[src/rtl/fifo_reader_if.sv]
// fifo_reader_if -- bundles the signals between the fifo_reader, the
// upstream show-ahead FIFO and the downstream consumer.
//
// Signals
//   flush_en        discard everything buffered in the reader
//   fifo_empty      upstream FIFO has no entry
//   fifo_value      upstream FIFO head entry (valid while fifo_empty low)
//   fifo_dequeue_en reader pops the upstream head this cycle
//   out_valid       out_data holds a valid entry
//   out_data        head entry presented to the consumer
//   out_ready       consumer accepts out_data this cycle
//   xfer_count      completed output handshakes, modulo 2^16
//
// Modports
//   slave  : the reader itself
//   master : the environment (upstream FIFO + consumer + control)

interface fifo_reader_if #(
   parameter int WIDTH = 64
);
   logic             flush_en;
   logic             fifo_empty;
   logic [WIDTH-1:0] fifo_value;
   logic             fifo_dequeue_en;
   logic             out_valid;
   logic [WIDTH-1:0] out_data;
   logic             out_ready;
   logic [15:0]      xfer_count;

   modport slave (
      input  flush_en,
      input  fifo_empty,
      input  fifo_value,
      input  out_ready,
      output fifo_dequeue_en,
      output out_valid,
      output out_data,
      output xfer_count
   );

   modport master (
      output flush_en,
      output fifo_empty,
      output fifo_value,
      output out_ready,
      input  fifo_dequeue_en,
      input  out_valid,
      input  out_data,
      input  xfer_count
   );
endinterface

[src/rtl/fifo_reader.sv]
// fifo_reader -- pulls entries out of an upstream show-ahead FIFO into a
// two-entry registered buffer and presents them to a valid/ready consumer.
// slot0 drives the output, slot1 is a skid register that absorbs the one
// entry already dequeued when the consumer stalls. Because the dequeue
// decision only looks at the local occupancy, there is no combinational
// path from out_ready back to the upstream FIFO.
//
// Ports
//   clk    : clock, all state updates on the rising edge
//   reset  : synchronous active-high reset
//   bus    : fifo_reader_if.slave (flush, upstream FIFO, consumer, count)
//
// States
//   state    | meaning
//   ---------+-------------------------------------------------------
//   ST_EMPTY | no entry buffered, out_valid low
//   ST_ONE   | slot0 holds the head entry, slot1 unused
//   ST_FULL  | slot0 holds the head, slot1 holds the next entry;
//            | upstream dequeue is blocked

module fifo_reader #(
   parameter int WIDTH = 64
) (
   input  logic          clk,
   input  logic          reset,
   fifo_reader_if.slave  bus
);

   typedef enum logic [1:0] {
      ST_EMPTY = 2'd0,
      ST_ONE   = 2'd1,
      ST_FULL  = 2'd2
   } state_t;

   state_t           r_state;
   logic             r_out_valid;
   logic [WIDTH-1:0] r_slot0;
   logic [WIDTH-1:0] r_slot1;
   logic [15:0]      r_xfer_count;

   logic             w_deq;
   logic             w_pop;

   // Dequeue only depends on occupancy and upstream/flush/reset, never on
   // out_ready, so a stalled consumer cannot cause a dropped entry: the
   // skid slot is always free whenever a dequeue is issued.
   assign w_deq = !bus.fifo_empty && !bus.flush_en && !reset
                  && (r_state != ST_FULL);
   assign w_pop = r_out_valid && bus.out_ready;

   always_ff @(posedge clk) begin
      if (reset) begin
         r_state      <= ST_EMPTY;
         r_out_valid  <= 1'b0;
         r_slot0      <= '0;
         r_slot1      <= '0;
         r_xfer_count <= '0;
      end else begin
         // A handshake in the flush cycle still completed, so it is counted.
         if (w_pop) begin
            r_xfer_count <= r_xfer_count + 16'd1;
         end

         if (bus.flush_en) begin
            r_state     <= ST_EMPTY;
            r_out_valid <= 1'b0;
         end else begin
            case (r_state)
               ST_EMPTY: begin
                  if (w_deq) begin
                     r_state     <= ST_ONE;
                     r_out_valid <= 1'b1;
                     r_slot0     <= bus.fifo_value;
                  end
               end
               ST_ONE: begin
                  if (w_deq && w_pop) begin
                     r_slot0 <= bus.fifo_value;
                  end else if (w_deq) begin
                     r_state <= ST_FULL;
                     r_slot1 <= bus.fifo_value;
                  end else if (w_pop) begin
                     r_state     <= ST_EMPTY;
                     r_out_valid <= 1'b0;
                  end
               end
               ST_FULL: begin
                  if (w_pop) begin
                     r_state <= ST_ONE;
                     r_slot0 <= r_slot1;
                  end
               end
               default: begin
                  r_state     <= ST_EMPTY;
                  r_out_valid <= 1'b0;
               end
            endcase
         end
      end
   end

   assign bus.fifo_dequeue_en = w_deq;
   assign bus.out_valid       = r_out_valid;
   assign bus.out_data        = r_slot0;
   assign bus.xfer_count      = r_xfer_count;

   a_no_deq_when_empty: assert property (
      @(posedge clk) !(bus.fifo_dequeue_en && bus.fifo_empty)
   );

endmodule

[src/flat_wrapper.sv]
// flat-port wrapper written by rule: the top's interface ports become plain ports
module fifo_reader_flat 
#(
   parameter int WIDTH = 64
)
  (clk, reset, bus_flush_en, bus_fifo_empty, bus_fifo_value, bus_out_ready, bus_fifo_dequeue_en, bus_out_valid, bus_out_data, bus_xfer_count);
  fifo_reader_if #(.WIDTH(WIDTH)) bus_i ();
  input  logic clk;
  input  logic reset;
  input wire logic [$bits(bus_i.flush_en)-1:0] bus_flush_en;
  input wire logic [$bits(bus_i.fifo_empty)-1:0] bus_fifo_empty;
  input wire logic [$bits(bus_i.fifo_value)-1:0] bus_fifo_value;
  input wire logic [$bits(bus_i.out_ready)-1:0] bus_out_ready;
  output wire logic [$bits(bus_i.fifo_dequeue_en)-1:0] bus_fifo_dequeue_en;
  output wire logic [$bits(bus_i.out_valid)-1:0] bus_out_valid;
  output wire logic [$bits(bus_i.out_data)-1:0] bus_out_data;
  output wire logic [$bits(bus_i.xfer_count)-1:0] bus_xfer_count;
  assign bus_i.flush_en = bus_flush_en;
  assign bus_i.fifo_empty = bus_fifo_empty;
  assign bus_i.fifo_value = bus_fifo_value;
  assign bus_i.out_ready = bus_out_ready;
  assign bus_fifo_dequeue_en = bus_i.fifo_dequeue_en;
  assign bus_out_valid = bus_i.out_valid;
  assign bus_out_data = bus_i.out_data;
  assign bus_xfer_count = bus_i.xfer_count;
  fifo_reader #(.WIDTH(WIDTH)) u_core (.clk(clk), .reset(reset), .bus(bus_i));
endmodule
[config.mk]
export PLATFORM = ihp-sg13g2
export DESIGN_NAME = fifo_reader_flat
export DESIGN_NICKNAME = d
export VERILOG_FILES = /design/src/rtl/fifo_reader_if.sv /design/src/rtl/fifo_reader.sv /design/src/flat_wrapper.sv
export SDC_FILE = /design/constraint.sdc
export NUM_CORES = 1
export LEC_CHECK = 0
export BUFFER_PORTS_ARGS = -buffer_cell sg13g2_buf_2
export CORE_MARGIN = 20
export CORE_UTILIZATION = 57
export CTS_BUF_LIST = sg13g2_buf_2
export DETAILED_ROUTE_END_ITERATION = 16
export PLACE_DENSITY = 0.82
export REMOVE_ABC_BUFFERS = 1
export SETUP_SLACK_MARGIN = 0.4
export SLEW_MARGIN = 25
export SYNTH_ARGS = -nofsm -noshare
export SYNTH_HDL_FRONTEND = slang
export SYNTH_SLANG_ARGS = --single-unit
[constraint.sdc]
create_clock -name clk -period 1.25 [get_ports clk]
set_clock_uncertainty 0.1 [all_clocks]
set_input_delay 0.125 -clock clk [delete_from_list [all_inputs] [get_ports clk]]
set_output_delay 0.125 -clock clk [all_outputs]
set_load 0.02 [all_outputs]
==> results.sh, run 1 <==
export IMPL_crit_type="flop to flop"
export IMPL_maxCapViolCount=0
export IMPL_r2r_end="u_core.bus.out_data[30]"
export IMPL_setup_viol=132
export IMPL_clock_latency_ns=0.49
export IMPL_grt_max_degree=17
export IMPL_hp_start="bus_fifo_empty"
export IMPL_min_path_cells=6
export IMPL_drv_fanout=1
export IMPL_power_w=0.0101
export IMPL_n_fill_cell=286
export IMPL_netlist_area_leader_share_pct=53.7
export IMPL_die_area_um2=37400
export IMPL_cts_root_buf="buf_2"
export IMPL_num_rows=39
export IMPL_crit_reg2reg_launch="u_core.r_state[0]"
export IMPL_seq_area_um2=7350
export IMPL_die_y_um=193
export IMPL_p_per_area_nw_per_um2=466
export IMPL_multi_input_area_um2=5600
export IMPL_viasPerCell=6.85
export IMPL_drt_wirelength_per_cell_um=39.2
export IMPL_antenna_found_initial=0
export IMPL_insertedDiodeCount=0
export IMPL_avgSynthCellArea_um2=17.8
export IMPL_leakagePower_nw=350
export IMPL_drtIter0Drc=1442
export IMPL_layout_common_cells="buf_2, tiehi, buf_1"
export IMPL_vias=9247
export IMPL_grt_ovfl_total=0
export IMPL_vdd_drop_max_v=0.00535
export IMPL_seq_area_frac_synth_pct=53.7
export IMPL_clk_path_buf_depth=3
export IMPL_max_slew_worst_pin_slew_ns=0.283
export IMPL_grt_metal3_usage_pct=18.1
export IMPL_area_growth_pct=62.5
export IMPL_postPlaceCellArea_um2=16000
export IMPL_cp_end_kind="flop"
export IMPL_finalWorstSetupSlack_ns=-0.224
export IMPL_wirelength_um=53000
export IMPL_rsz0062_at_grt="true"
export IMPL_ys_ff_latch=147
export IMPL_whs_ns=-0.0422
export IMPL_drc=0
export IMPL_cts_hold_buffers=68
export IMPL_drtAntennaViolNets=0
export IMPL_netlist_instances=754
export IMPL_max_freq_ghz=0.678
export IMPL_grt_pass1_vias=7851
export IMPL_clock_sinks=147
export IMPL_required_ns=1.49
export IMPL_io_buffers=150
export IMPL_rr_worst_depth=7
export IMPL_synth_area_leaders="dfrbpq_1, mux2_1, nand2_1"
export IMPL_finalHoldViolations=1
export IMPL_mostFrequentLayoutCell="buf_2"
export IMPL_io_pins=151
export IMPL_grt_pass1_wl_um=58000
export IMPL_synth_cell_type_count=30
export IMPL_synth_warnings=1
export IMPL_gr_max_usage_layer="Metal2"
export IMPL_violations="negative hold slack, max-fanout violations, negative setup slack"
export IMPL_tap_cells=0
export IMPL_use_metal4_pct=2.35
export IMPL_min_period_ns=1.47
export IMPL_path_clk_slew_ns=0.10
export IMPL_drt_pass1_iter_count=5
export IMPL_grt_use_total_pct=13.9
export IMPL_reg2reg_slack_ns=-0.22
export IMPL_cts_tree="built"
export IMPL_initial_core_util_pct=59.4
export IMPL_fin_crit_sh_pct=118
export IMPL_use_metal2_pct=37.8
export IMPL_worstSetupStartpointType="flop"
export IMPL_numCtsBuffers=49
export IMPL_arrival_ns=1.72
export IMPL_drv_slew=0
export IMPL_die_x_um=193
export IMPL_critPathMaxFanout=8
export IMPL_synth_area_um2=13400
export IMPL_status="finished, violations left"
export IMPL_nNetsFinal=1408
export IMPL_drive_gt1_share_pct=39.6
export IMPL_dpl_hpwl_um=21900
export IMPL_routabilityCongestion=0.525
export IMPL_hold_path_class="input port to flop"
export IMPL_hold_path_end="u_core.r_state[1]"
export IMPL_synth_top_area_cell="dfrbpq_1"
export IMPL_final_util_pct=96.5
export IMPL_slew_headroom_pct=88.7
export IMPL_fin_area_um2=21800
export IMPL_fp_coreArea_um2=22600
export IMPL_htreeDepth=5
==> state kept, by name, summed over array words and instances (netlist names) <==
name                   cells
u_core.bus.out_data       64
u_core.bus.out_valid       1
u_core.bus.xfer_count     16
u_core.r_slot1            64
u_core.r_state             2
==> logic make-up (layout without fill, tap and decap cells) <==
group,after synthesis,in the layout,share of synthesized area (%)
AO/OA/AOI/OAI,143,143,12.4
other,1,147,0.0541
XOR/XNOR,11,11,1.19
flip-flops,147,147,53.7
buffers and inverters,136,586,9.20
multiplexers,65,65,8.80
AND/OR/NAND/NOR,251,251,14.6
==> stage by stage <==
step / setup WS [ns] / TNS [ns] / cells / hold WS (ns)
final: -0.224 / -19.13 / 1350 / -0.0422
after global routing: -0.268 / -24.71 / 1350 / -0.101
after CTS: -0.0936 / -1.29 / 1303 / -0.0367
after detailed placement: -0.0578 / -0.554 / 1099 / 0.188
after global placement: -0.0120 / -0.0826 / 1099 / 0.185
after floorplan: -2.25 / -220.00 / 831 / 0.0777
==> where the power goes <==
part	switching (W)	internal, W
Sequential	0.0000811	0.00649
Combinational	0.000630	0.000627
Clock	0.00150	0.000811
Total	0.00222	0.00792
==> how the worst max path moves through the flow <==
stage	start	endpoint	slack, ns
finish	u_core.r_state[0]	u_core.bus.out_data[30]	-0.22
global route	u_core.r_state[1]	u_core.r_slot1[1]	-0.27
CTS	u_core.r_state[0]	bus_fifo_dequeue_en	-0.09
detailed placement	bus_out_ready	u_core.bus.out_data[19]	-0.06
global placement	bus_out_ready	u_core.bus.out_data[29]	-0.01
floorplan	u_core.r_state[0]	u_core.bus.out_data[0]	-2.25
==> metal layers <==
metal   vias to the layer above  wire [um]
Metal4                       23       8700
Metal3                     1027      18800
Metal1                     3708          -
Metal5                        -        112
Metal2                     4489      25300
==> final cells by class <==
cell class                      count  area share [%]
Sequential cell                   147            33.7
Inverter                           67            1.67
Timing Repair Buffer              457            31.6
Multi-Input combinational cell    470            25.7
Tie cell                          147            4.90
Clock buffer                       49            2.04
Clock inverter                     13           0.325
==> critical path, stage by stage, from the launching register on <==
cell	delay [ns]
dfrbpq_2	0.21
nand2b_2	0.13
buf_8	0.10
buf_1	0.18
buf_8	0.15
mux2_1	0.17
nor2_1	0.07
a221oi_1	0.22
==> repair_timing <==
action / 4_1_cts / 5_1_grt
hold endpoints to repair: 134 / 2
gates resized for setup: 244 / 210
setup buffers: 74 / 47
pin swaps: 18 / 105
endpoints found under the setup margin: 228 / 229
==> synth_stat cells, drive strengths merged <==
master / instances
or3: 3
dfrbpq: 147
nor2: 81
nor2b: 2
mux2: 65
buf: 69
a221oi: 65
nor4: 2
nand3b: 1
and4: 3
or2: 3
nand4: 10
inv: 67
o21ai: 6
a21oi: 70
nand3: 7
tiehi: 1
nand2: 135
xor2: 6
nor3: 1
xnor2: 5
and3: 1
nand2b: 2
a21o: 2
Note: power is estimated with default switching activity, not from simulation.
==> run 2, diff against run 1 <==
Settings changed: ABC_AREA set to 1, CORE_UTILIZATION 57 to 56, REMOVE_ABC_BUFFERS 1 to unset.
==> run 2 against run 1 <==
  * The flow now stops in 5_1_grt
  * Synthesized cell count decreased by 1.3%
  * Area after synthesis is 9.9% lower
==> results.sh, run 2 <==
export IMPL_initial_core_util_pct=57.4
export IMPL_dpl_hpwl_um=19200
export IMPL_die_y_um=187
export IMPL_worstEpCategory="sequential cell input"
export IMPL_synth_area_um2=12100
export IMPL_place_inst=1128
export IMPL_failing_step="5_1_grt"
export IMPL_synth_top_area_cell="dfrbpq_1"
export IMPL_io_buffers=150
export IMPL_crit_endpoint="u_core.bus.xfer_count[15]$_SDFFE_PP0P_/D"
export IMPL_clock_sinks=147
export IMPL_die_x_um=187
export IMPL_synth_cell_type_count=20
export IMPL_synth_warnings=1
export IMPL_avgSynthCellArea_um2=16.2
export IMPL_yosys_top_cells_count="a21oi_1, dfrbpq_1, o21ai_1, nor2_1, inv_1"
export IMPL_netlist_instances=744
export IMPL_clk_path_buf_depth=3
export IMPL_ys_ff_latch=147
export IMPL_seq_area_frac_synth_pct=59.7
export IMPL_htreeDepth=5
export IMPL_tool_error="[ERROR DPL-0038] Utilization greater than 100%, impossible to legalize"
export IMPL_numCtsBuffers=49
export IMPL_cts_root_buf="buf_2"
export IMPL_synth_area_leaders="dfrbpq_1, a21oi_1, o21ai_1"
export IMPL_yosysMostFrequentCell="a21oi_1"
export IMPL_synth_main_ff_cell="dfrbpq_1"
export IMPL_status="did not finish"
export IMPL_grt_max_degree=17
export IMPL_postPlaceCellArea_um2=15700
export IMPL_routabilityCongestion=0.533
export IMPL_num_rows=38
export IMPL_netlist_area_leader_share_pct=59.7
export IMPL_io_pins=151
==> run 2: cell types whose count changed after synthesis, sizes merged, moves of 11 or more <==
cell	change
a21oi	+123
a221oi	-65
buf	-11
inv	+16
mux2	-65
nand2	-123
nor3	+18
o21ai	+126
==> run 2: timing repair <==
| item | CTS |
|---|---|
| pin swaps | 45 |
| setup buffers | 10 |
| gates resized for setup | 81 |
| hold buffers | 67 |
| hold endpoints to repair | 140 |
| endpoints found under the setup margin | 227 |
==> run 2: logic make-up after synthesis <==
logic type             share of synthesized area, %
AOI/OAI and AO/OA                              24.5
buffers and inverters                          7.27
DFF                                            59.7
other                                        0.0601
and+or+nand+nor                                8.48
==> run 2: metrics by stage <==
step	setup WS, ns	TNS (ns)	utilization, %
after detailed placement	-0.211	-8.00	74.8
after CTS	-0.156	-3.52	87.4
after floorplan	-0.289	-1.11	-
after global placement	-0.149	-4.94	74.8
==> run 3, diff against run 2 <==
Settings changed: CORE_UTILIZATION 56 to 40, CTS_BUF_LIST sg13g2_buf_2 to unset, PLACE_DENSITY 0.82 to unset, PLACE_DENSITY_LB_ADDON set to 0.15, SETUP_SLACK_MARGIN 0.4 to unset.
==> run 3 against run 2 <==
  * The flow now finishes, with violations (negative hold slack, max-fanout violations, negative setup slack)
  * Area after synthesis unchanged
  * Synthesized cell count unchanged
==> results.sh, run 3 <==
export IMPL_status="finished, violations left"
export IMPL_violations="negative hold slack, max-fanout violations, negative setup slack"
export IMPL_p_sw_w=0.00202
export IMPL_place_inst=1135
export IMPL_maxCapViolCount=0
export IMPL_min_period_ns=1.57
export IMPL_p_per_area_nw_per_um2=645
export IMPL_grt_ovfl_total=0
export IMPL_routabilityCongestion=0.520
export IMPL_slew_headroom_pct=92.7
export IMPL_max_slew_worst_pin_slew_ns=0.184
export IMPL_p_comb_share_pct=5.7
export IMPL_p_clk_share_pct=43.0
export IMPL_setup_tns_ns=-17.25
export IMPL_synth_area_um2=12100
export IMPL_postPlaceCellArea_um2=16100
export IMPL_grt_pass1_wl_um=41000
export IMPL_grt_use_total_pct=7.70
export IMPL_n_fill_cell=1383
export IMPL_arrival_ns=1.71
export IMPL_pre_cts_slack_ns=-0.199
export IMPL_die_y_um=214
export IMPL_clock_sinks=147
export IMPL_synth_warnings=1
export IMPL_fin_crit_sh_pct=126
export IMPL_tap_cells=0
export IMPL_synth_top_area_cell="dfrbpq_1"
export IMPL_clk_path_buf_depth=3
export IMPL_mostFrequentLayoutCell="a21oi_1"
export IMPL_required_ns=1.39
export IMPL_drt_wirelength_per_cell_um=20.8
export IMPL_area_growth_pct=63.5
export IMPL_fp_coreArea_um2=29500
export IMPL_drv_slew=0
export IMPL_hold_path_class="input port to flop"
export IMPL_layout_common_cells="a21oi_1, buf_2, tiehi"
export IMPL_netlist_area_leader_share_pct=59.7
export IMPL_metal3WireLength_um=11100
export IMPL_seq_area_um2=7210
export IMPL_worstSetupStartpointType="flop"
export IMPL_wirelength_metal2_um=15200
export IMPL_final_util_pct=67.0
export IMPL_initial_core_util_pct=41.0
export IMPL_io_pins=151
export IMPL_drtIter0Drc=267
export IMPL_whs_ns=-0.0156
export IMPL_p_sw_share_pct=15.9
export IMPL_nNetsFinal=1341
export IMPL_vias=6436
export IMPL_final_cells=1284
export IMPL_insertedDiodeCount=0
export IMPL_synth_main_ff_cell="dfrbpq_1"
export IMPL_yosysMostFrequentCell="a21oi_1"
export IMPL_synth_cell_type_count=20
export IMPL_critPathMaxFanout=4
export IMPL_cp_end_kind="flop"
export IMPL_rsz0062_at_grt="true"
export IMPL_path_clk_slew_ns=0.03
export IMPL_yosys_top_cells_count="a21oi_1, dfrbpq_1, o21ai_1, nor2_1, inv_1"
export IMPL_drive_gt1_share_pct=26.5
export IMPL_netlist_instances=744
export IMPL_max_freq_ghz=0.636
export IMPL_cts_tree="built"
export IMPL_intPower_w=0.0107
export IMPL_dpl_hpwl_um=19500
export IMPL_num_rows=45
export IMPL_wl_metal4_um=373
export IMPL_io_buffers=150
export IMPL_wirelength_um=26700
export IMPL_drt_pass1_iter_count=4
export IMPL_synth_area_leaders="dfrbpq_1, a21oi_1, o21ai_1"
export IMPL_die_x_um=214
export IMPL_antenna_found_initial=0
export IMPL_clock_latency_ns=0.37
export IMPL_leakagePower_nw=791
export IMPL_p_seq_share_pct=51.3
export IMPL_ys_ff_latch=147
export IMPL_avgSynthCellArea_um2=16.2
export IMPL_die_area_um2=45700
export IMPL_htreeDepth=5
export IMPL_drv_fanout=1
export IMPL_finalWorstSetupSlack_ns=-0.323
export IMPL_fin_area_um2=19700
export IMPL_seq_area_frac_synth_pct=59.7
export IMPL_viasPerCell=5.01
export IMPL_crit_type="flop to flop"
export IMPL_drtAntennaViolNets=0
export IMPL_multi_input_area_um2=4100
export IMPL_grt_pass1_vias=6688
export IMPL_finalHoldViolations=1
export IMPL_grt_max_degree=17
export IMPL_vdd_drop_max_v=0.0140
export IMPL_setup_viol=139
export IMPL_cts_root_buf="buf_8"
export IMPL_numCtsBuffers=49
export IMPL_drc=0
run 3: cell counts after synthesis:
Identical to the previous run, type by type.
run 3: power groups by stage:
stage               Combinational, W  Sequential, W  Clock [W]
floorplan                   0.000221        0.00662          0
global placement            0.000543        0.00658          0
detailed placement          0.000546        0.00659          0
CTS                         0.000680        0.00653    0.00554
global route                0.000795        0.00654    0.00578
finish                      0.000724        0.00653    0.00547
run 3: worst max-delay path: stages (launching register included):
cell and delay, ns:
dfrbpq_2 0.18, nand2_2 0.05, nor2_2 0.08, nand4_1 0.17
nor3_2 0.15, nand4_1 0.21, nor3_2 0.18, buf_1 0.11
and2_1 0.09, nor2_1 0.04, nor3_1 0.07
run 3: final timing paths:
| kind | startpoint | endpoint | slack (ns) | cells past startpoint |
|---|---|---|---|---|
| max | u_core.bus.xfer_count[0] | u_core.bus.xfer_count[13] | -0.32 | 10 |
| min | bus_fifo_empty | u_core.r_state[0] | -0.02 | 5 |
| min reg2reg | u_core.r_slot1[1] | u_core.r_slot1[1] | 0.19 | 2 |
| max reg2reg | u_core.bus.xfer_count[0] | u_core.bus.xfer_count[13] | -0.32 | 10 |
run 3: layout make-up:
cell class | count | share of cell area [%]
Sequential cell | 147 | 36.5
Timing Repair Buffer | 389 | 26.9
Multi-Input combinational cell | 455 | 20.8
Clock buffer | 50 | 7.66
Tie cell | 147 | 5.41
Inverter | 83 | 2.36
Clock inverter | 13 | 0.359
run 3: cells by family after synthesis:
| group | Yosys count | share of synthesized area, % |
|---|---|---|
| compound gates | 326 | 24.5 |
| buf+inv | 141 | 7.27 |
| flops | 147 | 59.7 |
| other cells | 1 | 0.0601 |
| simple gates | 129 | 8.48 |
run 3: metal layers:
layer   GRT usage, %  up-vias  part of all wire, %
Metal1             -     3554                    -
Metal2          19.7     2795                   57
Metal3          11.9       87                   42
Metal4        0.0488        0                  1.4
Metal5             0        -                    0
run 3: what timing repair did:
item	in CTS	in global routing
pin swaps	7	23
setup buffers	12	16
setup endpoints to repair	111	143
endpoints found under the hold margin	139	3
gates resized for setup	10	82
hold buffers	68	1
run 3: through the flow:
| step | power (W) | hold slack (ns) |
|---|---|---|
| global route | 0.0131 | -0.0258 |
| detailed placement | 0.00713 | 0.183 |
| floorplan | 0.00684 | 0.142 |
| CTS | 0.0127 | -0.0521 |
| finish | 0.0127 | -0.0156 |
| global placement | 0.00713 | 0.179 |
==> run 4, diff against run 3 <==
Settings changed: CORE_MARGIN 20 to unset, SETUP_SLACK_MARGIN set to 0.1, SLEW_MARGIN 25 to 0.
==> run 4 against run 3 <==
  * The flow finishes with violations (max-fanout violations, negative setup slack)
  * Fmax increased by 9.9%
  * Non-clock buffer count is 24 higher
  * Utilization up 3.8 points
  * Via count increased by 1.6%
  * First-iteration DRC count is 1.1% higher
==> results.sh, run 4 (synthesis results as in run 3) <==
export IMPL_use_metal2_pct=20.9
export IMPL_dpl_hpwl_um=18900
export IMPL_rsz0062_at_grt="true"
export IMPL_drv_fanout=1
export IMPL_vias=6540
export IMPL_clk_path_buf_depth=3
export IMPL_initial_core_util_pct=41.0
export IMPL_hp_start="bus_fifo_empty"
export IMPL_arrival_ns=1.57
export IMPL_maxCapViolCount=0
export IMPL_grt_use_total_pct=8.14
export IMPL_routabilityCongestion=0.515
export IMPL_htreeDepth=5
export IMPL_cp_end_kind="flop"
export IMPL_drt_pass1_iter_count=6
export IMPL_die_area_um2=43600
export IMPL_drtIter0Drc=270
export IMPL_cpMaxStageDelayCell="dlygate4sd3_1"
export IMPL_drv_slew=0
export IMPL_clock_latency_ns=0.37
export IMPL_startpoint="bus_flush_en"
export IMPL_leakagePower_nw=757
export IMPL_layout_common_cells="a21oi_1, buf_2, tiehi"
export IMPL_finalHoldViolations=0
export IMPL_tap_cells=0
export IMPL_grt_pass1_wl_um=41600
export IMPL_setup_viol=136
export IMPL_io_buffers=150
export IMPL_drt_wirelength_per_cell_um=21.3
export IMPL_grt_ovfl_total=0
export IMPL_grt_pass1_vias=6728
export IMPL_p_per_area_nw_per_um2=617
export IMPL_finalWorstSetupSlack_ns=-0.182
export IMPL_cts_tree="built"
export IMPL_final_util_pct=70.8
export IMPL_max_slew_worst_pin_slew_ns=0.177
export IMPL_insertedDiodeCount=0
export IMPL_critPathMaxFanout=6
export IMPL_crit_type="input port to flop"
export IMPL_viasPerCell=5.00
export IMPL_path_clk_slew_ns=0.03
export IMPL_worstSetupStartpointType="input port"
export IMPL_pre_cts_slack_ns=-0.207
export IMPL_min_period_ns=1.43
export IMPL_endpoint="u_core.bus.out_data[37]"
export IMPL_rr_worst_depth=10
export IMPL_die_x_um=209
export IMPL_mostFrequentLayoutCell="a21oi_1"
export IMPL_path_buf_inv=8
export IMPL_violations="max-fanout violations, negative setup slack"
export IMPL_fp_coreArea_um2=29500
export IMPL_fin_area_um2=20900
export IMPL_antenna_found_initial=0
export IMPL_setup_tns_ns=-12.93
export IMPL_nNetsFinal=1365
export IMPL_fin_crit_sh_pct=115
export IMPL_die_y_um=209
export IMPL_crit_reg2reg_launch="u_core.bus.xfer_count[1]"
export IMPL_r2r_end="u_core.bus.xfer_count[12]"
export IMPL_crit_cells=14
export IMPL_hold_path_class="input port to flop"
export IMPL_cts_root_buf="buf_8"
export IMPL_cpLargestDelayFamily="buffers and inverters"
export IMPL_drive_gt1_share_pct=27.9
export IMPL_crit_path_max_incr_delay_ns=0.38
export IMPL_use_metal4_pct=0
export IMPL_cp_cell_sequence="buf_2, nor2_2, dlygate4sd3_1, inv_2, nor3_2, buf_1, o21ai_1, a21o_1, inv_4, buf_16, buf_16, buf_8, o21ai_1, a21oi_1"
export IMPL_numCtsBuffers=49
export IMPL_required_ns=1.39
export IMPL_grt_max_degree=17
export IMPL_gr_max_usage_layer="Metal2"
export IMPL_vdd_drop_max_v=0.0123
export IMPL_min_path_cells=6
export IMPL_postPlaceCellArea_um2=15800
export IMPL_num_rows=45
export IMPL_grt_metal3_usage_pct=12.5
export IMPL_drtAntennaViolNets=0
export IMPL_drc=0
export IMPL_io_pins=151
export IMPL_reg2reg_slack_ns=-0.15
export IMPL_slew_headroom_pct=92.9
export IMPL_max_freq_ghz=0.698
export IMPL_clock_sinks=147
export IMPL_status="finished, violations left"
export IMPL_power_w=0.0129
export IMPL_wirelength_um=27800
export IMPL_area_growth_pct=72.8
[run 4: changes by cell type in the layout (fill, tap and decap cells not counted), moves of 3 or more]
cell     change
a21oi_1      -4
buf_2       -14
a21oi_2      +4
buf_1       +10
inv_4        +3
buf_16      +23
buf_8        +4
[run 4: worst reg2reg max path, delay by kind of cell, from the launching register on]
family | cells | stage delay, ns
and+or+nand+nor | 8 | 0.79
DFF | 1 | 0.19
buffers and inverters | 2 | 0.17
[run 4: stage by stage]
step / hold WS (ns) / instances
finish: 0.0801 / 1307
global placement: 0.178 / 1129
detailed placement: 0.182 / 1129
floorplan: 0.151 / 890
global route: 0.0773 / 1307
CTS: 0.00591 / 1280
[run 4: timing repair]
| action | CTS | global route |
|---|---|---|
| hold buffers | 66 | 1 |
| endpoints found under the hold margin | 137 | 3 |
| setup buffers | 23 | 27 |
| endpoints found under the setup margin | 128 | 143 |
| resized for setup | 86 | 89 |
| pin swaps | 37 | 44 |
| gates cloned | 0 | 0 |
[run 4: routing by layer]
metal | share of wire (%) | wire length [um] | vias up
Metal5 | 0 | 0 | -
Metal2 | 58 | 16100 | 2851
Metal4 | 1.3 | 352 | 0
Metal3 | 41 | 11400 | 75
Metal1 | - | - | 3614
[run 4: report_power, final]
part	switching (W)	total, W	internal, W
registers	0.0000301	0.00653	0.00650
clock network	0.00171	0.00553	0.00382
logic	0.000369	0.000810	0.000441
[run 4: area by class of cell]
type / count / area [um2]
Tie cell: 147 / 1070
Multi-Input combinational cell: 455 / 4140
Sequential cell: 147 / 7210
Fill cell: 1296 / 8610
Clock buffer: 49 / 1500
Inverter: 83 / 479
Timing Repair Buffer: 413 / 6400
Clock inverter: 13 / 70.8
[run 4: worst min path at each step]
stage	to	slack [ns]
after floorplan	u_core.bus.out_valid	0.15
after global placement	u_core.r_slot1[20]	0.18
after detailed placement	u_core.r_slot1[0]	0.18
after CTS	u_core.r_state[0]	0.006
after global routing	u_core.bus.xfer_count[1]	0.08
final	u_core.bus.out_valid	0.08
